The PDK used here is IHP SG13G2 with a modified .lib file: the timing, capacitance and power values were changed, while the .lef, .gds and wire RC files are unchanged. All results below are for the modified .lib, and differ from what the original PDK gives.

--- config.mk ---
export PLATFORM = ihp-sg13g2
export DESIGN_NAME = icache_ctrl_flat
export DESIGN_NICKNAME = d
export VERILOG_FILES = /design/src/rtl/icache_ctrl_if.sv /design/src/rtl/icache_ctrl.sv /design/src/flat_wrapper.sv
export SDC_FILE = /design/constraint.sdc
export NUM_CORES = 1
export LEC_CHECK = 0
export ABC_CLOCK_PERIOD_IN_PS = 2570
export BUFFER_PORTS_ARGS = -buffer_cell sg13g2_buf_2
export CAP_MARGIN = 20
export CORE_ASPECT_RATIO = 0.8
export CORE_MARGIN = 25
export CORE_UTILIZATION = 38
export CTS_CLUSTER_SIZE = 6
export DETAILED_ROUTE_END_ITERATION = 10
export LIB_FILES = /design/modified/sg13g2_stdcell_typ_1p20V_25C.lib
export PLACE_DENSITY = 0.53
export SLEW_MARGIN = 20
export SYNTH_ARGS = -nofsm -noshare
export SYNTH_HDL_FRONTEND = slang
export SYNTH_SLANG_ARGS = --single-unit
--- constraint.sdc ---
create_clock -name CLK -period 2.57 [get_ports CLK]
set_clock_uncertainty 0.1 [all_clocks]
set_input_delay 0.1285 -clock CLK [delete_from_list [all_inputs] [get_ports CLK]]
set_output_delay 0.1285 -clock CLK [all_outputs]
set_load 0.01 [all_outputs]
--- src/rtl/icache_ctrl_if.sv ---
// Fetch-side and arbiter-side signal bundle for the instruction cache controller.
// The cache connects through the slave modport; the fetch stage and arbiter use master.
interface icache_ctrl_if #(
  parameter int unsigned CNT_W = 32
);
  logic             imemREN;
  logic [31:0]      imemaddr;
  logic             ihit;
  logic [31:0]      imemload;
  logic             iREN;
  logic [31:0]      iaddr;
  logic             iwait;
  logic [31:0]      iload;
  logic [CNT_W-1:0] hit_cnt;
  logic [CNT_W-1:0] miss_cnt;

  modport slave (
    input  imemREN, imemaddr, iwait, iload,
    output ihit, imemload, iREN, iaddr, hit_cnt, miss_cnt
  );

  modport master (
    output imemREN, imemaddr, iwait, iload,
    input  ihit, imemload, iREN, iaddr, hit_cnt, miss_cnt
  );
endinterface

--- src/rtl/icache_ctrl.sv ---
// Direct-mapped 16-frame, one-word-per-block instruction cache.
// Hits are answered in the same cycle; misses fill one word from the arbiter.
module icache_ctrl #(
  parameter int unsigned CNT_W = 32
) (
  input  logic           CLK,
  input  logic           nRST,
  icache_ctrl_if.slave   bus
);
  localparam int unsigned TAG_W   = 26;
  localparam int unsigned IDX_W   = 4;
  localparam int unsigned DATA_W  = 32;
  localparam int unsigned NFRAMES = 16;

  typedef struct packed {
    logic [TAG_W-1:0]  tag;
    logic              valid;
    logic [DATA_W-1:0] data;
  } icache_t;

  typedef enum logic {IDLE_I, LD} istate_t;

  icache_t          frame_q [NFRAMES];
  istate_t          state_q;
  logic             iren_q;
  logic [31:0]      iaddr_q;
  logic [CNT_W-1:0] hit_cnt_q;
  logic [CNT_W-1:0] miss_cnt_q;

  logic [TAG_W-1:0] req_tag;
  logic [IDX_W-1:0] req_idx;
  logic [TAG_W-1:0] fill_tag;
  logic [IDX_W-1:0] fill_idx;
  logic             hit_c;
  logic [1:0]       unused_byte_ofs;

  function automatic logic [CNT_W-1:0] sat_inc(input logic [CNT_W-1:0] v);
    return (&v) ? v : v + CNT_W'(1);
  endfunction

  assign unused_byte_ofs = bus.imemaddr[1:0];
  assign fill_tag        = iaddr_q[31:6];
  assign fill_idx        = iaddr_q[5:2];

  // Zero-latency tag compare; forced low while reset is asserted.
  always_comb begin
    req_tag = bus.imemaddr[31:6];
    req_idx = bus.imemaddr[5:2];
    hit_c   = 1'b0;
    if (nRST && (state_q == IDLE_I) && bus.imemREN &&
        frame_q[req_idx].valid && (frame_q[req_idx].tag == req_tag)) begin
      hit_c = 1'b1;
    end
  end

  assign bus.ihit     = hit_c;
  assign bus.imemload = hit_c ? frame_q[req_idx].data : '0;
  assign bus.iREN     = iren_q;
  assign bus.iaddr    = iaddr_q;
  assign bus.hit_cnt  = hit_cnt_q;
  assign bus.miss_cnt = miss_cnt_q;

  // Fill FSM; reset abandons an in-flight fill and only clears valid bits.
  always_ff @(posedge CLK) begin
    if (!nRST) begin
      state_q    <= IDLE_I;
      iren_q     <= 1'b0;
      iaddr_q    <= '0;
      hit_cnt_q  <= '0;
      miss_cnt_q <= '0;
      for (int i = 0; i < int'(NFRAMES); i++) begin
        frame_q[i].valid <= 1'b0;
      end
    end else begin
      case (state_q)
        IDLE_I: begin
          if (hit_c) begin
            hit_cnt_q <= sat_inc(hit_cnt_q);
          end else if (bus.imemREN) begin
            miss_cnt_q <= sat_inc(miss_cnt_q);
            iaddr_q    <= {bus.imemaddr[31:2], 2'b00};
            iren_q     <= 1'b1;
            state_q    <= LD;
          end
        end
        LD: begin
          if (!bus.iwait) begin
            frame_q[fill_idx] <= '{tag: fill_tag, valid: 1'b1, data: bus.iload};
            iren_q            <= 1'b0;
            iaddr_q           <= '0;
            state_q           <= IDLE_I;
          end
        end
        default: begin
          state_q <= IDLE_I;
          iren_q  <= 1'b0;
        end
      endcase
    end
  end
endmodule

--- src/flat_wrapper.sv ---
// flat-port wrapper written by rule: the top's interface ports become plain ports
module icache_ctrl_flat 
#(
  parameter int unsigned CNT_W = 32
)
  (CLK, nRST, bus_imemREN, bus_imemaddr, bus_iwait, bus_iload, bus_ihit, bus_imemload, bus_iREN, bus_iaddr, bus_hit_cnt, bus_miss_cnt);
  icache_ctrl_if #(.CNT_W(CNT_W)) bus_i ();
  input  logic CLK;
  input  logic nRST;
  input wire logic [$bits(bus_i.imemREN)-1:0] bus_imemREN;
  input wire logic [$bits(bus_i.imemaddr)-1:0] bus_imemaddr;
  input wire logic [$bits(bus_i.iwait)-1:0] bus_iwait;
  input wire logic [$bits(bus_i.iload)-1:0] bus_iload;
  output wire logic [$bits(bus_i.ihit)-1:0] bus_ihit;
  output wire logic [$bits(bus_i.imemload)-1:0] bus_imemload;
  output wire logic [$bits(bus_i.iREN)-1:0] bus_iREN;
  output wire logic [$bits(bus_i.iaddr)-1:0] bus_iaddr;
  output wire logic [$bits(bus_i.hit_cnt)-1:0] bus_hit_cnt;
  output wire logic [$bits(bus_i.miss_cnt)-1:0] bus_miss_cnt;
  assign bus_i.imemREN = bus_imemREN;
  assign bus_i.imemaddr = bus_imemaddr;
  assign bus_i.iwait = bus_iwait;
  assign bus_i.iload = bus_iload;
  assign bus_ihit = bus_i.ihit;
  assign bus_imemload = bus_i.imemload;
  assign bus_iREN = bus_i.iREN;
  assign bus_iaddr = bus_i.iaddr;
  assign bus_hit_cnt = bus_i.hit_cnt;
  assign bus_miss_cnt = bus_i.miss_cnt;
  icache_ctrl #(.CNT_W(CNT_W)) u_core (.CLK(CLK), .nRST(nRST), .bus(bus_i));
endmodule
--- ihp-sg13g2_excerpts/config.mk ---
# From ihp-sg13g2/config.mk (excerpt)
# The design's config.mk overrides what is set with ?=.
export DONT_USE_CELLS += \
sg13g2_lgcp_1 \
sg13g2_sighold \
sg13g2_slgcp_1 \
sg13g2_dfrbp_2
export IO_PLACER_V ?= Metal2
export IO_PLACER_H ?= Metal3
export CORE_MARGIN ?= 17.5
export PLACE_DENSITY ?= 0.65
export MIN_ROUTING_LAYER    ?= Metal2
export MAX_ROUTING_LAYER    ?= Metal5
--- ihp-sg13g2_excerpts/tech.lef ---
# From ihp-sg13g2/lef/sg13g2_tech.lef (excerpt)
LAYER Metal1
  TYPE ROUTING ;
  DIRECTION HORIZONTAL ;
  PITCH 0.42 ;
  WIDTH 0.16 ;
END Metal1
LAYER Metal2
  TYPE ROUTING ;
  DIRECTION VERTICAL ;
  PITCH 0.48 ;
  WIDTH 0.20 ;
END Metal2
LAYER Metal3
  TYPE ROUTING ;
  DIRECTION HORIZONTAL ;
  PITCH 0.42 ;
  WIDTH 0.20 ;
END Metal3
LAYER Metal4
  TYPE ROUTING ;
  DIRECTION VERTICAL ;
  PITCH 0.48 ;
  WIDTH 0.20 ;
END Metal4
LAYER Metal5
  TYPE ROUTING ;
  DIRECTION HORIZONTAL ;
  PITCH 0.42 ;
  WIDTH 0.20 ;
END Metal5
# From ihp-sg13g2/lef/sg13g2_stdcell.lef (excerpt)
SITE CoreSite
  CLASS CORE ;
  SIZE 0.48 BY 3.78 ;
END CoreSite
--- ihp-sg13g2_excerpts/setRC.tcl ---
# From ihp-sg13g2/setRC.tcl (excerpt)
# Resistance in kohm and capacitance in pF, per um of wire. Final timing uses extracted values instead.
set_layer_rc -layer Metal2 -resistance 2.53519E-03 -capacitance 1.69121E-04
set_layer_rc -layer Metal3 -resistance 1.54329E-03 -capacitance 1.82832E-04
set_layer_rc -layer Metal4 -resistance 6.31424E-04 -capacitance 1.66454E-04
set_layer_rc -layer Metal5 -resistance 6.84051E-04 -capacitance 8.57431E-05
set_wire_rc -signal -resistance 2.07259E-03 -capacitance 1.73072E-04
set_wire_rc -clock -resistance 2.48603E-03 -capacitance 1.44812E-04
--- ihp-sg13g2_excerpts/modified/cells.lib ---
/* modified .lib: these are not the original PDK's values */
/* Excerpt of the modified library that the flow read. Cells: for some kinds of gate, the type with
   the most instances after synthesis (run 1). Some cells of the worst setup path after layout (run
   1) are included. Some of that path's arcs have their delay table, with only the index points near
   the path's slews and loads. Of an arc's conditions, only those that set its delay on the path are
   kept. Further tables are examples, with their first few index points only. Other cells,
   attributes and tables are omitted. */
/* /design/modified/sg13g2_stdcell_typ_1p20V_25C.lib (modified) */
library (sg13g2_stdcell_typ_1p20V_25C) {
  delay_model : table_lookup;
  capacitive_load_unit (1,pf);
  leakage_power_unit : "1pW";
  time_unit : "1ns";
  voltage_unit : "1V";
  nom_voltage : 1.2;
  power_lut_template (POWER_7x7ds1) {
    variable_1 : input_transition_time;
    variable_2 : total_output_net_capacitance;
  }
  lu_table_template (TIMING_DELAY_7x7ds1) {
    variable_1 : input_net_transition;
    variable_2 : total_output_net_capacitance;
  }
  power_lut_template (passive_POWER_7x1ds1) {
    variable_1 : input_transition_time;
  }
  cell (sg13g2_a21oi_1) {
    area : 9.072;
    cell_leakage_power : 104.174;
    pin (Y) {
      direction : "output";
      function : "!((A1*A2)+B1)";
      timing () {
        related_pin : "B1";
        timing_sense : negative_unate;
        timing_type : combinational;
        when : "(A1 * !A2)";
        cell_rise (TIMING_DELAY_7x7ds1) {
          index_1 ("0.0186, 0.0966");
          index_2 ("0.001, 0.0234, 0.039");
          values ( \
            "0.0336314, 0.13519, 0.20403", \
            "0.0543204, 0.16197, 0.230998" \
          );
        }
      }
    }
    pin (A1) {
      direction : "input";
      capacitance : 0.00379754;
    }
    pin (A2) {
      direction : "input";
      capacitance : 0.00384236;
    }
    pin (B1) {
      direction : "input";
      capacitance : 0.00362665;
    }
  }
  cell (sg13g2_and2_1) {
    area : 9.072;
    cell_leakage_power : 155.499;
    pin (X) {
      direction : "output";
      function : "(A*B)";
      timing () {
        related_pin : "A";
        timing_sense : positive_unate;
        timing_type : combinational;
        cell_rise (TIMING_DELAY_7x7ds1) {
          index_1 ("0.0186, 0.0966, 0.174");
          index_2 ("0.001, 0.0234");
          values ( \
            "0.0490601, 0.0999607", \
            "0.0728805, 0.124501", \
            "0.0885121, 0.140744" \
          );
        }
      }
    }
    pin (A) {
      direction : "input";
      capacitance : 0.00259341;
    }
    pin (B) {
      direction : "input";
      capacitance : 0.00258684;
    }
  }
  cell (sg13g2_buf_1) {
    area : 7.2576;
    cell_leakage_power : 184.229;
    pin (X) {
      direction : "output";
      function : "A";
      internal_power () {
        related_pin : "A";
        rise_power (POWER_7x7ds1) {
          index_1 ("0.0186, 0.0966, 0.174");
          index_2 ("0.001, 0.0234, 0.039");
          values ( \
            "0.00640015, 0.00685935, 0.00684756", \
            "0.00609622, 0.0064726, 0.00655862", \
            "0.00613876, 0.00641488, 0.00642453" \
          );
        }
      }
    }
    pin (A) {
      direction : "input";
      capacitance : 0.00205968;
    }
  }
  cell (sg13g2_buf_2) {
    area : 9.072;
    pin (X) {
      direction : "output";
      function : "A";
      timing () {
        related_pin : "A";
        timing_sense : positive_unate;
        timing_type : combinational;
        cell_rise (TIMING_DELAY_7x7ds1) {
          index_1 ("0.0186, 0.0966");
          index_2 ("0.0468, 0.078");
          values ( \
            "0.129988, 0.175066", \
            "0.169665, 0.214693" \
          );
        }
      }
    }
    pin (A) {
      direction : "input";
      capacitance : 0.00238353;
    }
  }
  cell (sg13g2_dfrbpq_1) {
    area : 48.9888;
    cell_leakage_power : 433.939;
    pin (Q) {
      direction : "output";
      function : "IQ";
      timing () {
        related_pin : "CLK";
        timing_sense : non_unate;
        timing_type : rising_edge;
        cell_rise (TIMING_DELAY_7x7ds1) {
          index_1 ("0.0186, 0.0966, 0.174");
          index_2 ("0.001, 0.0234");
          values ( \
            "0.135991, 0.192754", \
            "0.168678, 0.225941", \
            "0.19101, 0.248168" \
          );
        }
      }
    }
    pin (CLK) {
      direction : "input";
      capacitance : 0.00246502;
      internal_power () {
        rise_power (passive_POWER_7x1ds1) {
          index_1 ("0.0186, 0.0966, 0.174");
          values ( \
            "0.0117096, 0.0113001, 0.0113281" \
          );
        }
      }
    }
    pin (D) {
      direction : "input";
      capacitance : 0.00126346;
    }
    pin (RESET_B) {
      direction : "input";
      capacitance : 0.00452713;
    }
    ff (IQ,IQN) {
      clear : "RESET_B'";
      clocked_on : "CLK";
      next_state : "D";
    }
  }
  cell (sg13g2_inv_1) {
    area : 5.4432;
    cell_leakage_power : 77.4939;
    pin (Y) {
      direction : "output";
      function : "!(A)";
      timing () {
        related_pin : "A";
        timing_sense : negative_unate;
        timing_type : combinational;
        cell_fall (TIMING_DELAY_7x7ds1) {
          index_1 ("0.0966, 0.174");
          index_2 ("0.001, 0.0234, 0.039");
          values ( \
            "0.0297632, 0.0883875, 0.116612", \
            "0.0378051, 0.113921, 0.147129" \
          );
        }
      }
    }
    pin (A) {
      direction : "input";
      capacitance : 0.00326889;
    }
  }
  cell (sg13g2_mux2_1) {
    area : 18.144;
    cell_leakage_power : 226.632;
    pin (X) {
      direction : "output";
      function : "(!S*A0)+(S*A1)";
      timing () {
        related_pin : "A0";
        timing_sense : positive_unate;
        timing_type : combinational;
        cell_rise (TIMING_DELAY_7x7ds1) {
          index_1 ("0.0186, 0.0966");
          index_2 ("0.001, 0.0234, 0.039");
          values ( \
            "0.0583219, 0.110455, 0.143224", \
            "0.0845385, 0.136917, 0.169757" \
          );
        }
      }
      internal_power () {
        related_pin : "S";
        rise_power (POWER_7x7ds1) {
          index_1 ("0.0186, 0.0966, 0.174");
          index_2 ("0.001, 0.0234, 0.039");
          values ( \
            "0.0141598, 0.0147535, 0.0147964", \
            "0.0140173, 0.0145809, 0.014672", \
            "0.0139686, 0.0144218, 0.0145179" \
          );
        }
      }
    }
    pin (A0) {
      direction : "input";
      capacitance : 0.00342008;
    }
    pin (A1) {
      direction : "input";
      capacitance : 0.00354807;
    }
    pin (S) {
      direction : "input";
      capacitance : 0.00621188;
    }
  }
  cell (sg13g2_nand2_1) {
    area : 7.2576;
    cell_leakage_power : 92.62;
    pin (Y) {
      direction : "output";
      function : "!(A*B)";
    }
    pin (A) {
      direction : "input";
      capacitance : 0.00294365;
    }
    pin (B) {
      direction : "input";
      capacitance : 0.00303768;
    }
  }
  cell (sg13g2_nand4_1) {
    area : 10.8864;
    pin (Y) {
      direction : "output";
      function : "!(A*B*C*D)";
      timing () {
        related_pin : "B";
        timing_sense : negative_unate;
        timing_type : combinational;
        cell_fall (TIMING_DELAY_7x7ds1) {
          index_1 ("0.0186, 0.0966");
          index_2 ("0.0234, 0.039, 0.0648");
          values ( \
            "0.179423, 0.267503, 0.413211", \
            "0.202482, 0.290994, 0.437248" \
          );
        }
      }
    }
    pin (A) {
      direction : "input";
      capacitance : 0.00292845;
    }
    pin (B) {
      direction : "input";
      capacitance : 0.00307055;
    }
    pin (C) {
      direction : "input";
      capacitance : 0.00308965;
    }
    pin (D) {
      direction : "input";
      capacitance : 0.00305933;
    }
  }
  cell (sg13g2_nor2_1) {
    area : 7.2576;
    cell_leakage_power : 133.507;
    pin (Y) {
      direction : "output";
      function : "!(A+B)";
    }
    pin (A) {
      direction : "input";
      capacitance : 0.00331434;
    }
    pin (B) {
      direction : "input";
      capacitance : 0.00318178;
    }
  }
  cell (sg13g2_nor3_1) {
    area : 9.072;
    pin (Y) {
      direction : "output";
      function : "!(A+B+C)";
      timing () {
        related_pin : "A";
        timing_sense : negative_unate;
        timing_type : combinational;
        cell_rise (TIMING_DELAY_7x7ds1) {
          index_1 ("0.0966, 0.174, 0.3294");
          index_2 ("0.001, 0.0234, 0.039");
          values ( \
            "0.0747082, 0.221178, 0.321165", \
            "0.0860458, 0.237019, 0.337161", \
            "0.101199, 0.265735, 0.367597" \
          );
        }
      }
    }
    pin (A) {
      direction : "input";
      capacitance : 0.00328197;
    }
    pin (B) {
      direction : "input";
      capacitance : 0.00329426;
    }
    pin (C) {
      direction : "input";
      capacitance : 0.00315965;
    }
  }
  cell (sg13g2_o21ai_1) {
    area : 9.072;
    cell_leakage_power : 149.435;
    pin (Y) {
      direction : "output";
      function : "!((A1+A2)*B1)";
      timing () {
        related_pin : "A1";
        timing_sense : negative_unate;
        timing_type : combinational;
        cell_rise (TIMING_DELAY_7x7ds1) {
          index_1 ("0.0186, 0.0966");
          index_2 ("0.001, 0.0234");
          values ( \
            "0.0614942, 0.205737", \
            "0.0877204, 0.235549" \
          );
        }
      }
    }
    pin (A1) {
      direction : "input";
      capacitance : 0.00424815;
    }
    pin (A2) {
      direction : "input";
      capacitance : 0.00420916;
    }
    pin (B1) {
      direction : "input";
      capacitance : 0.00404413;
    }
  }
  cell (sg13g2_or2_1) {
    area : 9.072;
    cell_leakage_power : 140.172;
    pin (X) {
      direction : "output";
      function : "(A+B)";
    }
    pin (A) {
      direction : "input";
      capacitance : 0.00222187;
    }
    pin (B) {
      direction : "input";
      capacitance : 0.00206741;
    }
  }
  cell (sg13g2_or4_1) {
    area : 14.5152;
    pin (X) {
      direction : "output";
      function : "(A+B+C+D)";
      timing () {
        related_pin : "C";
        timing_sense : positive_unate;
        timing_type : combinational;
        cell_fall (TIMING_DELAY_7x7ds1) {
          index_1 ("0.0186, 0.0966, 0.174");
          index_2 ("0.001, 0.0234");
          values ( \
            "0.229408, 0.34897", \
            "0.264774, 0.385217", \
            "0.294259, 0.415881" \
          );
        }
      }
    }
    pin (A) {
      direction : "input";
      capacitance : 0.00232906;
    }
    pin (B) {
      direction : "input";
      capacitance : 0.00224744;
    }
    pin (C) {
      direction : "input";
      capacitance : 0.00221795;
    }
    pin (D) {
      direction : "input";
      capacitance : 0.00214406;
    }
  }
  cell (sg13g2_tiehi) {
    area : 7.2576;
    cell_leakage_power : 85.3572;
    pin (L_HI) {
      direction : "output";
      function : "1";
    }
  }
  cell (sg13g2_xnor2_1) {
    area : 14.5152;
    cell_leakage_power : 196.715;
    pin (Y) {
      direction : "output";
      function : "!(A^B)";
      timing () {
        related_pin : "A";
        timing_sense : non_unate;
        timing_type : combinational;
        cell_rise (TIMING_DELAY_7x7ds1) {
          index_1 ("0.0186, 0.0966");
          index_2 ("0.001, 0.0234");
          values ( \
            "0.0533082, 0.182687", \
            "0.080299, 0.214211" \
          );
        }
      }
    }
    pin (A) {
      direction : "input";
      capacitance : 0.00579044;
    }
    pin (B) {
      direction : "input";
      capacitance : 0.00524096;
    }
  }
}
# results with the modified .lib
# Word-level counts from Yosys, hierarchy flattened
# Memories as Yosys holds them, arrays and structs flattened.
# Index checks and enable logic that the tools add are counted.
# word_totals
ramBits	944
register_bits	98
elab_cells	48
out_inout_bits	130
mem_count	1
inputBits	68
# classes
addsub	2
n_reduce_logical	10
muxes	22
n_eq_ne	4
bitwise_logic	4
# mem_list
memory	depth	width	read_ports	rd_ports_with_merged_regs	wr	line_no	source
u_core.frame_q	16	59	1	0	16	icache_ctrl.sv:23	icache_t frame_q [NFRAMES];
# op_table
op	count
$mux W32	4
$add A32 B1 Y32 const B	2
$pmux W32 S2	1
$reduce_and A32 Y1	2
$mux W59	1
$reduce_or A59 Y1	1
$eq A26 B26 Y1	1
$mux W1	12
$ne A2 B2 Y1 const B	3
$reduce_and A3 Y1	2
$logic_and A1 B1 Y1	4
$mux W4	1
$not A1 Y1	4
$pmux W1 S2	2
$reduce_and A4 Y1	1
$mux W2	1

# Longest topological paths before layout
# Gate-level depths: netlist (run 1).
# depth
word_depth	8
ltp_mapped	19
ltp_nobuf	11

# Least setup slack after synthesis (run 1)
# No wires, ideal clock.
# synth_path
kind	input port to flip-flop
start	input port bus_imemaddr[3]
end	register u_core.hit_cnt_q[3] (netlist: u_core.bus.hit_cnt[3])
required_ns	2.363
slack_ns	0.663
stages	15
t_arrival_ns	1.700
setup_ns	0.107
n_path_buf	6
cell_sequence	buf_8 -> buf_8 -> buf_4 -> mux4_1 -> xnor2_1 -> nor3_1 -> a22oi_1 -> nor4_2 -> nand4_1 -> buf_4 -> or2_1 -> buf_8 -> buf_16 -> or3_1 -> a21oi_1
# synth_via
elab_chain_cells	5
word_cells_on_any_way	6
classes_between	eq/ne: 1; mux: 1; reduce/logical: 3; memory: 1
# synth_lines
element	line_no	source
start, declared	flat_wrapper.sv:11	input wire logic [$bits(bus_i.imemaddr)-1:0] bus_imemaddr;
$mem_v2 Z16 W59 *	-	
$eq A26 B26 Y1 or $logic_and A1 B1 Y1 (tied branches)	icache_ctrl.sv:51, icache_ctrl.sv:50	
$logic_and A1 B1 Y1 *	icache_ctrl.sv:51	frame_q[req_idx].valid && (frame_q[req_idx].tag == req_tag)) begin
$mux W1 *	icache_ctrl.sv:50	if (nRST && (state_q == IDLE_I) && bus.imemREN &&
$reduce_and A3 Y1 (no line) *	-	
end signal, assigned	icache_ctrl.sv:78	hit_cnt_q <= sat_inc(hit_cnt_q);
end, declared	icache_ctrl.sv:27	logic [CNT_W-1:0] hit_cnt_q;
# Every way passes the cells marked *; elsewhere a longest branch is shown, timed or not.
# A chain may end at the register's enable or synchronous reset.

# Worst setup path after layout (run 1)
# layout_path
start	input port bus_imemaddr[4]
end	output port bus_imemload[6]
# layout_via
elab_chain_cells	5
word_cells_on_any_way	6
classes_between	eq/ne: 1; mux: 2; reduce/logical: 2; memory: 1
# layout_lines
element	line_no	source
$mem_v2 Z16 W59 *	-	
$eq A26 B26 Y1 or $logic_and A1 B1 Y1 (tied branches)	icache_ctrl.sv:51, icache_ctrl.sv:50	
$logic_and A1 B1 Y1	icache_ctrl.sv:51	
$mux W1	icache_ctrl.sv:50	
$mux W32 *	icache_ctrl.sv:57	assign bus.imemload = hit_c ? frame_q[req_idx].data : '0;
end, declared	flat_wrapper.sv:15	output wire logic [$bits(bus_i.imemload)-1:0] bus_imemload;
# Marks and branches as above.

# The excerpt's cells in the synthesized netlist (run 1)
# synth_cells_by_type
lib_cell	count	total_area_um2
mux2_1	1066	19341.5
dfrbpq_1	1040	50948.4
buf_1	338	2453.1
o21ai_1	131	1188.4
nor2_1	111	805.6
and2_1	107	970.7
nand2_1	107	776.6
a21oi_1	64	580.6
buf_2	45	408.2
nor3_1	43	390.1
inv_1	35	190.5
or2_1	25	226.8
nand4_1	23	250.4
xnor2_1	11	159.7
or4_1	3	43.5
tiehi	1	7.3
types not in the excerpt (24)	544	13865.2
all cells	3694	92606.5

# Cell delays on the worst setup path of the routed design (run 1)
# With extracted wires. A load is pins plus wire; the timer also models wire resistance, so a delay can differ from the table's value at that load.
# layout_path_start
kind	input port to output port
input_arrival_ns	0.1285
# layout_path_arcs
lib_cell	arc	edge_in_out	wire_delay_in_ns	input_transition_ns	output_load_pF	cell_delay_ns
buf_2	A to X	rise to rise	0.0001	0.0001	0.0585	0.1352
inv_1	A to Y	rise to fall	0.0040	0.1296	0.0367	0.1245
buf_8	A to X	fall to fall	0.0011	0.1000	0.0986	0.1368
buf_1	A to X	fall to fall	0.0003	0.0562	0.0648	0.2224
nor3_1	A to Y	fall to rise	0.0012	0.2100	0.0054	0.1201
nor4_1	A to Y	rise to fall	0.0000	0.0847	0.0274	0.0976
or4_1	C to X	fall to fall	0.0011	0.0792	0.0085	0.2972
a21oi_1	B1 to Y	fall to rise	0.0001	0.0796	0.0042	0.0652
and4_1	D to X	rise to rise	0.0000	0.0531	0.0082	0.1324
nand4_1	B to Y	rise to fall	0.0001	0.0432	0.0392	0.2748
buf_4	A to X	fall to fall	0.0020	0.3207	0.0086	0.1685
or2_1	B to X	fall to fall	0.0001	0.0368	0.0110	0.1689
buf_8	A to X	fall to fall	0.0001	0.0691	0.0556	0.1092
inv_16	A to Y	fall to rise	0.0011	0.0375	0.1321	0.0304
buf_8	A to X	rise to rise	0.0020	0.0330	0.0224	0.0732
buf_16	A to X	rise to rise	0.0005	0.0255	0.0331	0.0675
buf_16	A to X	rise to rise	0.0008	0.0229	0.0328	0.0660
buf_16	A to X	rise to rise	0.0015	0.0227	0.0225	0.0641
and2_1	A to X	rise to rise	0.0002	0.0203	0.0104	0.0710
buf_8	A to X	rise to rise	0.0002	0.0401	0.0137	0.0734
# layout_capture
t_arrival_ns	2.6436
required_ns	2.3415
slack_ns	-0.3021

# results with the modified .lib
==> flow_summary.toml, run 1 <==
[run_status]
status = "complete, but fails checks"
violations = "fanout limit, setup timing"

[logic_synthesis]
synth.avg_cell_area_um2 = 25.07
netlist_instances = 3694
synth_ff_type = "dfrbpq_1"
ys_ff_latch = 1040
ys_types = 40
seq_area_frac_synth_pct = 55.02
syn-cell-area_mm2 = 0.09261
ys.warnings.count = 1

[timing]
post-route-min-period_ps = 2872
setup_violations = 36
setup_tns_ps = -5828
drv_slew = 0
grt_setup_unrepaired = "yes"
period_share_pct = 111.8
tightest_slew_ps = 601.0
whs_ps = 72.58
max_slew_margin_pct = 76.03
drv_fanout = 2
setup_ws_ps = -302.1
hold_violations = 0
fmax_ghz = 0.3482

[floorplan]
fp.coreArea_mm2 = 0.2416
ios = 198
core.rowCount = 116
dieArea_mm2 = 0.2959
die_w_um = 601.9
die_h_um = 491.5
initial_core_util_pct = 38.33
nWellTaps = 0

[clocking]
htreeDepth = 5
clock_path_buffers = 4
path_clk_slew_ps = 20
tritoncts = "done"
cts_sinks = 1040
cts-buffers-inserted = 223
clock-root-buffer = "buf_16"
clkLatencyLatePin_ps = 430

[detailed_routing]
drc = 0
viasPerCell = 5.868
wl_per_cell_um = 37.38
wl_mm = 200.4
wl_metal2_mm = 99.34
ant_nets = 0
drt_iter0_markers = 1172
first_pass_iters = 5
wl_metal4_mm = 1.612
num_vias = 31456
routed-wl-metal3_mm = 99.39

[power_and_ir_drop]
switching_share_pct = 14.08
p_leak_nw = 12410
pwr_density_cell_mw_per_mm2 = 413.3
clkPwrFrac_pct = 42.6
share_comb_of_total_power_pct = 5.9
max-vdd-ir-drop_mv = 14.11
switchingPower_mw = 6.730
p_int_mw = 41.06
power_mw = 47.80
p_seq_share_pct = 51.5

[global_route]
grt_pass1_vias = 34946
antenna_found_initial = 0
grt_max_degree = 17
grt_pass1_wl_mm = 289.0
grt_util_all_layers_pct = 8.616
grt_overflow = 0

[placed_design]
gp_congestion = 0.5026
place_hpwl_mm = 151.3
numPortBuffers = 193

[worst_setup_path]
worstSetupEndpointType = "output pin"
worstSetupPathType = "in2out"
arrival_ps = 2640
cp_data_required_time_ps = 2340
start_kind = "input pin"
worstPathMaxFanout = 8

[layout]
final_core_util_pct = 47.86
area_growth_pct = 24.88
final_nets = 5409
drive_gt1_share_pct = 12.33

[job]
max_cap_viol_count = 0

[hold_path]
hold_class = "in2reg"
stage by stage:
| stage | cells | instance area (um^2) | setup WS, ps |
|---|---|---|---|
| 6_report | 5361 | 115600 | -302.1 |
| 5_1_grt | 5354 | 115600 | -459.9 |
| 4_1_cts | 5351 | 115200 | -329.4 |
| 3_5_place_dp | 5041 | 102900 | -274.0 |
| 3_3_place_gp | 5041 | 102900 | -288.8 |
| 2_1_floorplan | 4734 | 100200 | 663.3 |
layout make-up:
type                            instances  area [um^2]
Multi-Input combinational cell       2158        36800
Sequential cell                      1040        50950
Fill cell                           13234       126000
Clock inverter                          1        10.89
Tie cell                             1042         7562
Inverter                               36        225.0
Timing Repair Buffer                  840         9308
Clock buffer                          237        10750
Antenna cell                            7        38.10
critical path, stage by stage:
cell and delay [ps]:
buf_2 140, inv_1 120, buf_8 140, buf_1 220
nor3_1 120, nor4_1 100, or4_1 300, a21oi_1 70
and4_1 130, nand4_1 270, buf_4 170, or2_1 170
buf_8 110, inv_16 30, buf_8 70, buf_16 70
buf_16 70, buf_16 60, and2_1 70, buf_8 70
sequential cells by signal, indices dropped and copies added (netlist names):
signal	count
u_core.frame_q	944
u_core.bus.hit_cnt	32
u_core.state_q	1
u_core.bus.iaddr	30
u_core.bus.miss_cnt	32
u_core.bus.iREN	1
routing by layer:
layer	vias to the layer above	part of all wire, %	GRT usage, %
Metal1	16717	-	-
Metal3	240	50	15.78
Metal4	2	0.80	0
Metal2	14497	50	18.90
Metal5	-	0.025	0
kinds of logic (layout without fill, tap and decap cells):
logic type      Yosys count  in the layout  share of synthesized area, %
xor+xnor                 14             14                        0.2194
buf+inv                 494           1114                         5.245
mux                    1317           1317                         31.21
other cells               2           1049                       0.01567
flops                  1040           1040                         55.02
compound gates          244            244                         2.584
simple gates            583            583                         5.707
placed cells by master, fill, tap and decap left out, types with 15 or more instances in the layout:
master and instances:
a21o_1 22, a21oi_1 64, and2_1 102, and4_1 20, buf_1 376, buf_16 250
buf_2 260, buf_4 45, buf_8 82, dfrbpq_1 1039, dlygate4sd3_1 63, inv_1 35
mux2_1 1066, mux4_1 251, nand2_1 106, nand2b_1 39, nand3_1 37, nand4_1 23
nor2_1 110, nor2b_1 15, nor3_1 43, nor4_1 19, o21ai_1 131, or2_1 25
tiehi 1040
power groups by stage:
stage | clock network [mW] | logic, mW | registers [mW]
2_1_floorplan | 0 | 2.26 | 24.7
3_3_place_gp | 0 | 2.71 | 24.8
3_5_place_dp | 0 | 2.71 | 24.8
4_1_cts | 20.5 | 2.80 | 24.6
5_1_grt | 21.2 | 2.99 | 24.7
6_report | 20.4 | 2.80 | 24.6
cells in the mapped netlist, types with 2 or more instances:
cell type	number	share of area, %
buf_2	45	0.44
mux2_1	1066	21
inv_1	35	0.21
or3_1	8	0.11
buf_16	10	0.49
nand2_1	107	0.84
buf_4	22	0.34
dfrbpq_1	1040	55
a21oi_1	64	0.63
buf_8	43	1.1
mux4_1	251	10
nand3b_1	3	0.041
o21ai_1	131	1.3
nand4_1	23	0.27
nor4_1	19	0.22
a21o_1	22	0.30
nand3_1	37	0.36
nor4_2	7	0.16
xor2_1	3	0.047
a221oi_1	14	0.22
or2_1	25	0.24
a22oi_1	13	0.15
nand2b_2	2	0.031
xnor2_1	11	0.17
nor2b_1	15	0.15
or4_1	3	0.047
nand2b_1	39	0.38
nor3_1	43	0.42
and3_1	10	0.14
and4_1	20	0.31
and2_1	107	1.0
buf_1	338	2.6
nor2_1	111	0.87
timing repair:
item / 4_1_cts / 5_1_grt
hold buffers: 64 / 0
setup endpoints to repair: 33 / 103
resized for setup: 30 / 41
hold endpoints to repair: 393 / 0
pin swaps: 5 / 11
setup buffers: 9 / 4
path summary, 6_finish.rpt:
path | startpoint | endpoint | slack [ps] | cells past startpoint
max reg2reg | u_core.frame_q[6][53] | u_core.bus.miss_cnt[23] | 20 | 19
min reg2reg | u_core.bus.miss_cnt[7] | u_core.bus.miss_cnt[7] | 150 | 2
min | nRST | u_core.frame_q[13][55] | 70 | 4
max | bus_imemaddr[4] | bus_imemload[6] | -300 | 20
No activity file was read; power rests on OpenSTA's default activity.
==> inputs of run 2 (changes only) <==
--- a/config.mk
+++ b/config.mk
@@ -11,6 +11,7 @@
 export CORE_ASPECT_RATIO = 0.8
 export CORE_MARGIN = 25
 export CORE_UTILIZATION = 38
+export CTS_BUF_LIST = sg13g2_buf_2
 export CTS_CLUSTER_SIZE = 6
 export DETAILED_ROUTE_END_ITERATION = 10
 export LIB_FILES = /design/modified/sg13g2_stdcell_typ_1p20V_25C.lib
# results with the modified .lib
==> run 2 against run 1 <==
The flow still finishes with violations (fanout limit, setup timing). Fmax down 11%. Sequential power barely moved. Routed wire length rose by 1.5%. Worst hold slack improved by 83 ps.
==> flow_summary.toml, run 2 (synthesis gave the netlist of run 1 again) <==
[run_status]
status = "complete, but fails checks"
violations = "fanout limit, setup timing"

[worst_setup_path]
timing.rr.start = "u_core.frame_q[1][56]"
reg2reg_slack_ps = 40
reg2reg_depth = 18
start_kind = "flop"
worstPathMaxFanout = 5
worstSetupEndpointType = "output pin"
arrival_ps = 3000
worstSetupPathType = "reg2out"
cp_data_required_time_ps = 2340
r2r_end = "u_core.bus.hit_cnt[7]"

[timing]
max_slew_margin_pct = 76.63
tightest_slew_ps = 586.0
hold_violations = 0
setup_violations = 34
post-route-min-period_ps = 3230
setup_tns_ps = -18020
drv_slew = 0
drv_fanout = 2
setup_ws_ps = -659.6
fmax_ghz = 0.3096
period_share_pct = 125.7
grt_setup_unrepaired = "yes"
whs_ps = 155.2

[global_route]
antenna_found_initial = 1
grt_pass1_wl_mm = 292.8
grt_util_metal2_pct = 18.97
grt_max_degree = 17
grt_util_all_layers_pct = 8.698
grt_pass1_vias = 35975
busiest_layer = "Metal2"
use_metal4_pct = 0.09006
grt_overflow = 0
metal3_usage_pct = 15.94

[clocking]
clock-root-buffer = "buf_2"
cts_sinks = 1040
path_clk_slew_ps = 50
cts-buffers-inserted = 342
tritoncts = "done"
htreeDepth = 6
clkLatencyLatePin_ps = 860
clock_path_buffers = 4

[hold_path]
min_from = "u_core.bus.miss_cnt[7]"
hold_class = "reg2reg"
hold_depth = 2
hold_end = "u_core.bus.miss_cnt[7]"

[detailed_routing]
ant_nets = 0
viasPerCell = 5.717
routed-wl-metal3_mm = 100.6
drt_iter0_markers = 1349
first_pass_iters = 4
wl_mm = 203.4
wl_per_cell_um = 35.66
drc = 0
wl_metal2_mm = 100.4
num_vias = 32605
wl_metal4_mm = 2.198

[floorplan]
core.rowCount = 116
die_h_um = 491.5
ios = 198
dieArea_mm2 = 0.2959
die_w_um = 601.9
fp.coreArea_mm2 = 0.2416
initial_core_util_pct = 38.33
nWellTaps = 0

[placed_design]
numPortBuffers = 193
pre_cts_ws_ps = -274.0
place_hpwl_mm = 151.3
placed_cell_area_mm2 = 0.1029
gp_congestion = 0.5026

[power_and_ir_drop]
power_mw = 35.39
p_leak_nw = 12460
max-vdd-ir-drop_mv = 4.294
switchingPower_mw = 5.479
clkPwrFrac_pct = 22.7
switching_share_pct = 15.48
p_int_mw = 29.90
p_seq_share_pct = 69.0
share_comb_of_total_power_pct = 8.2
pwr_density_cell_mw_per_mm2 = 319.1

[layout]
final_common_cell = "mux2_1"
fin_area_mm2 = 0.1109
regMostFlops = "u_core.frame_q"
area_growth_pct = 19.74
final_nets = 5646
largest_reg_flops = 944
final_cell_mix = "1,066 x mux2_1, 1,040 x tiehi, 1,033 x dfrbpq_1, 719 x buf_2, 378 x buf_1"
drive_gt1_share_pct = 15.68

[job]
max_cap_viol_count = 0
==> run 2: cell types whose count changed in the layout (fill, tap and decap cells not counted), sizes merged <==
cell and delta:
antennanp -6, buf +219, dlygate4sd2 -1, dlygate4sd3 +118, inv +12
==> run 2: repair_timing <==
action / in CTS / in global routing
hold endpoints to repair: 870 / 75
endpoints found under the setup margin: 33 / 81
resized for setup: 30 / 37
hold buffers: 140 / 41
pin swaps: 5 / 8
setup buffers: 9 / 5
==> run 2: how the worst max path moves through the flow <==
stage | to | slack (ps) | cells past startpoint | from
finish | bus_imemload[6] | -660 | 17 | u_core.frame_q[1][56]
global route | bus_imemload[30] | -980 | 16 | u_core.frame_q[10][54]
CTS | bus_imemload[22] | -750 | 16 | u_core.frame_q[14][54]
detailed placement | bus_imemload[22] | -270 | 18 | bus_imemaddr[4]
global placement | bus_imemload[30] | -290 | 18 | bus_imemaddr[4]
floorplan | u_core.bus.hit_cnt[3] | 660 | 15 | bus_imemaddr[3]
==> run 2: final cells by class <==
type                            instances  area, um^2
Clock buffer                          455        4128
Fill cell                           13812      130700
Clock inverter                         13       94.35
Tie cell                             1042        7562
Inverter                               36       225.0
Multi-Input combinational cell       2158       36800
Timing Repair Buffer                  958       11110
Antenna cell                            1       5.443
Sequential cell                      1040       50960
==> run 2: power groups by stage <==
stage / clock network (mW) / registers, mW / logic, mW
after global placement: 0 / 24.8 / 2.71
final: 8.04 / 24.4 / 2.92
after CTS: 8.05 / 24.4 / 2.88
after detailed placement: 0 / 24.8 / 2.71
after global routing: 8.90 / 24.4 / 3.12
after floorplan: 0 / 24.7 / 2.26
==> run 2: per-stage QoR <==
| stage | instances | util, % |
|---|---|---|
| 4_1_cts | 5657 | 45.48 |
| 3_3_place_gp | 5041 | 42.60 |
| 3_5_place_dp | 5041 | 42.60 |
| 2_1_floorplan | 4734 | - |
| 5_1_grt | 5702 | 45.89 |
| 6_report | 5703 | 45.89 |
==> run 2: worst max-delay path, stage by stage, from the launching register on <==
cell and delay, ps:
dfrbpq_2 180, mux2_1 70, mux4_1 190, nor3_1 40
or4_1 310, a21oi_1 60, and4_1 130, nand4_1 300
buf_4 170, or2_1 160, buf_8 100, inv_16 30
buf_8 70, buf_16 70, buf_16 70, buf_16 60
and2_1 70, buf_8 70
==> run 2: per-layer routing <==
metal / vias up / share of wire (%)
Metal5: - / 0.050
Metal4: 8 / 1.1
Metal3: 296 / 49
Metal2: 15123 / 49
Metal1: 17178 / -
==> inputs of run 3 (changes only) <==
--- a/config.mk
+++ b/config.mk
@@ -16,6 +16,7 @@
 export DETAILED_ROUTE_END_ITERATION = 10
 export LIB_FILES = /design/modified/sg13g2_stdcell_typ_1p20V_25C.lib
 export PLACE_DENSITY = 0.53
+export RECOVER_POWER = 50
 export SLEW_MARGIN = 20
 export SYNTH_ARGS = -nofsm -noshare
 export SYNTH_HDL_FRONTEND = slang
# results with the modified .lib
==> run 3 against run 2 <==
The flow still finishes with violations (fanout limit, setup timing). Global-route usage is the same. Sequential power is essentially flat. Sequential share of layout area grew 0.19 points. Critical path depth is the same. Worst hold slack lost 1.1 ps. First-iteration DRC count grew 2.2%. Final cell count grew 0.14%. Register-to-register slack gained 30 ps. Core utilization shrank 0.19 points. Clock-buffer cell count is the same. Via count is essentially flat.
==> flow_summary.toml, run 3 (synthesis gave the netlist of run 1 again) <==
[detailed_routing]
num_vias = 32619
wl_per_cell_um = 35.57
drt_iter0_markers = 1379
drc = 0
viasPerCell = 5.712
ant_nets = 0
wl_mm = 203.1
first_pass_iters = 5

[worst_setup_path]
crit_chain = "mux2_1 > mux4_1 > nor3_1 > or4_1 > a21oi_1 > and4_1 > nand4_1 > buf_4 > or2_1 > buf_8 > inv_16 > buf_8 > buf_16 > buf_16 > buf_16 > and2_1 > buf_8"
arrival_ps = 2950
cpMaxStageDelayCell = "or4_1"
worstSetupEndpointType = "output pin"
reg2reg_depth = 9
worstSetupPathType = "reg2out"
cp_data_required_time_ps = 2340
start_kind = "flop"
max_stage_delay_ps = 310
worstPathMaxFanout = 5

[floorplan]
core.rowCount = 116
ios = 198
fp.coreArea_mm2 = 0.2416
die_h_um = 491.5
nWellTaps = 0
initial_core_util_pct = 38.33
die_w_um = 601.9
dieArea_mm2 = 0.2959

[global_route]
grt_util_all_layers_pct = 8.698
busiest_layer = "Metal2"
grt_max_degree = 17
metal3_usage_pct = 15.94
antenna_found_initial = 1
use_metal4_pct = 0.09006
grt_pass1_vias = 35975
grt_util_metal2_pct = 18.97
grt_overflow = 0
grt_pass1_wl_mm = 292.8

[clocking]
clkLatencyLatePin_ps = 870
htreeDepth = 6
cts-buffers-inserted = 342
clock-root-buffer = "buf_2"
clock_path_buffers = 4
cts_sinks = 1040
tritoncts = "done"
path_clk_slew_ps = 50

[power_and_ir_drop]
max-vdd-ir-drop_mv = 4.294
p_leak_nw = 12460
pwr_density_cell_mw_per_mm2 = 320.4

[timing]
setup_ws_ps = -607.4
fmax_ghz = 0.3147
max_slew_margin_pct = 77.11
setup_tns_ps = -18030
period_share_pct = 123.6
hold_violations = 0
drv_slew = 0
post-route-min-period_ps = 3177
drv_fanout = 4
grt_setup_unrepaired = "yes"
tightest_slew_ps = 573.8
whs_ps = 154.1
setup_violations = 63

[run_status]
violations = "fanout limit, setup timing"
status = "complete, but fails checks"

[layout]
final_common_cell = "mux2_1"
final_nets = 5646
drive_gt1_share_pct = 13.05
largest_reg_flops = 944
final_cell_mix = "1,066 x mux2_1, 1,040 x tiehi, 1,033 x dfrbpq_1, 596 x buf_2, 528 x buf_1"
area_growth_pct = 19.24
regMostFlops = "u_core.frame_q"
final_core_util_pct = 45.70

[placed_design]
gp_congestion = 0.5026
place_hpwl_mm = 151.3
numPortBuffers = 193

[hold_path]
hold_depth = 2
hold_class = "reg2reg"

[job]
max_cap_viol_count = 0
## run 3: cell count changes in the layout (fill, tap and decap cells not counted)
cell,previous run,this run
buf_1,378,528
buf_2,719,596
buf_4,47,30
antennanp,1,9
buf_8,76,66
## run 3: final cells by class
class,instances,area [um^2]
Clock buffer,455,4128
Fill cell,13857,131200
Inverter,36,225.0
Antenna cell,9,48.99
Clock inverter,13,94.35
Sequential cell,1040,50960
Multi-Input combinational cell,2158,36800
Tie cell,1042,7562
Timing Repair Buffer,958,10600
## run 3: critical path, delay by kind of cell (launching register included)
family	cells	cell delay (ps)
multiplexers	2	270
flip-flops	1	180
AO/OA/AOI/OAI	1	60
AND/OR/NAND/NOR	6	960
buffers and inverters	8	630
## run 3: path summary, 6_finish.rpt
| kind | start | end | slack, ps |
|---|---|---|---|
| max | u_core.frame_q[4][56] | bus_imemload[6] | -610 |
| min | u_core.bus.miss_cnt[7] | u_core.bus.miss_cnt[7] | 150 |
| max reg2reg | u_core.state_q | u_core.frame_q[4][28] | 70 |
| min reg2reg | u_core.bus.miss_cnt[7] | u_core.bus.miss_cnt[7] | 150 |
## run 3: per-layer routing
layer,vias up,share of wire (%),wire length (um)
Metal5,-,0.095,193
Metal4,8,1.1,2309
Metal2,15126,49,100200
Metal1,17181,-,-
Metal3,304,49,100500
## run 3: report_power, final
part           switching [mW]  internal, mW  total [mW]
sequential              0.304          24.1        24.4
combinational            1.05          1.86        2.91
clock                    4.13          3.91        8.04
total                    5.48          29.9        35.4
## run 3: per-stage QoR
stage / worst slack [ps] / instances / instance area, um^2 / total power, mW
3_5_place_dp: -274.0 / 5041 / 102900 / 27.52
2_1_floorplan: 663.3 / 4734 / 100200 / 26.93
3_3_place_gp: -288.8 / 5041 / 102900 / 27.51
4_1_cts: -751.0 / 5657 / 109900 / 35.35
6_report: -607.4 / 5711 / 110400 / 35.38
5_1_grt: -984.5 / 5702 / 110400 / 36.44
## run 3: what timing repair did
item | in CTS | in global routing
pin swaps | 5 | 8
endpoints found under the hold margin | 870 | 75
endpoints found under the setup margin | 33 | 81
setup buffers | 9 | 5
gates resized for setup | 30 | 37
hold buffers | 140 | 41
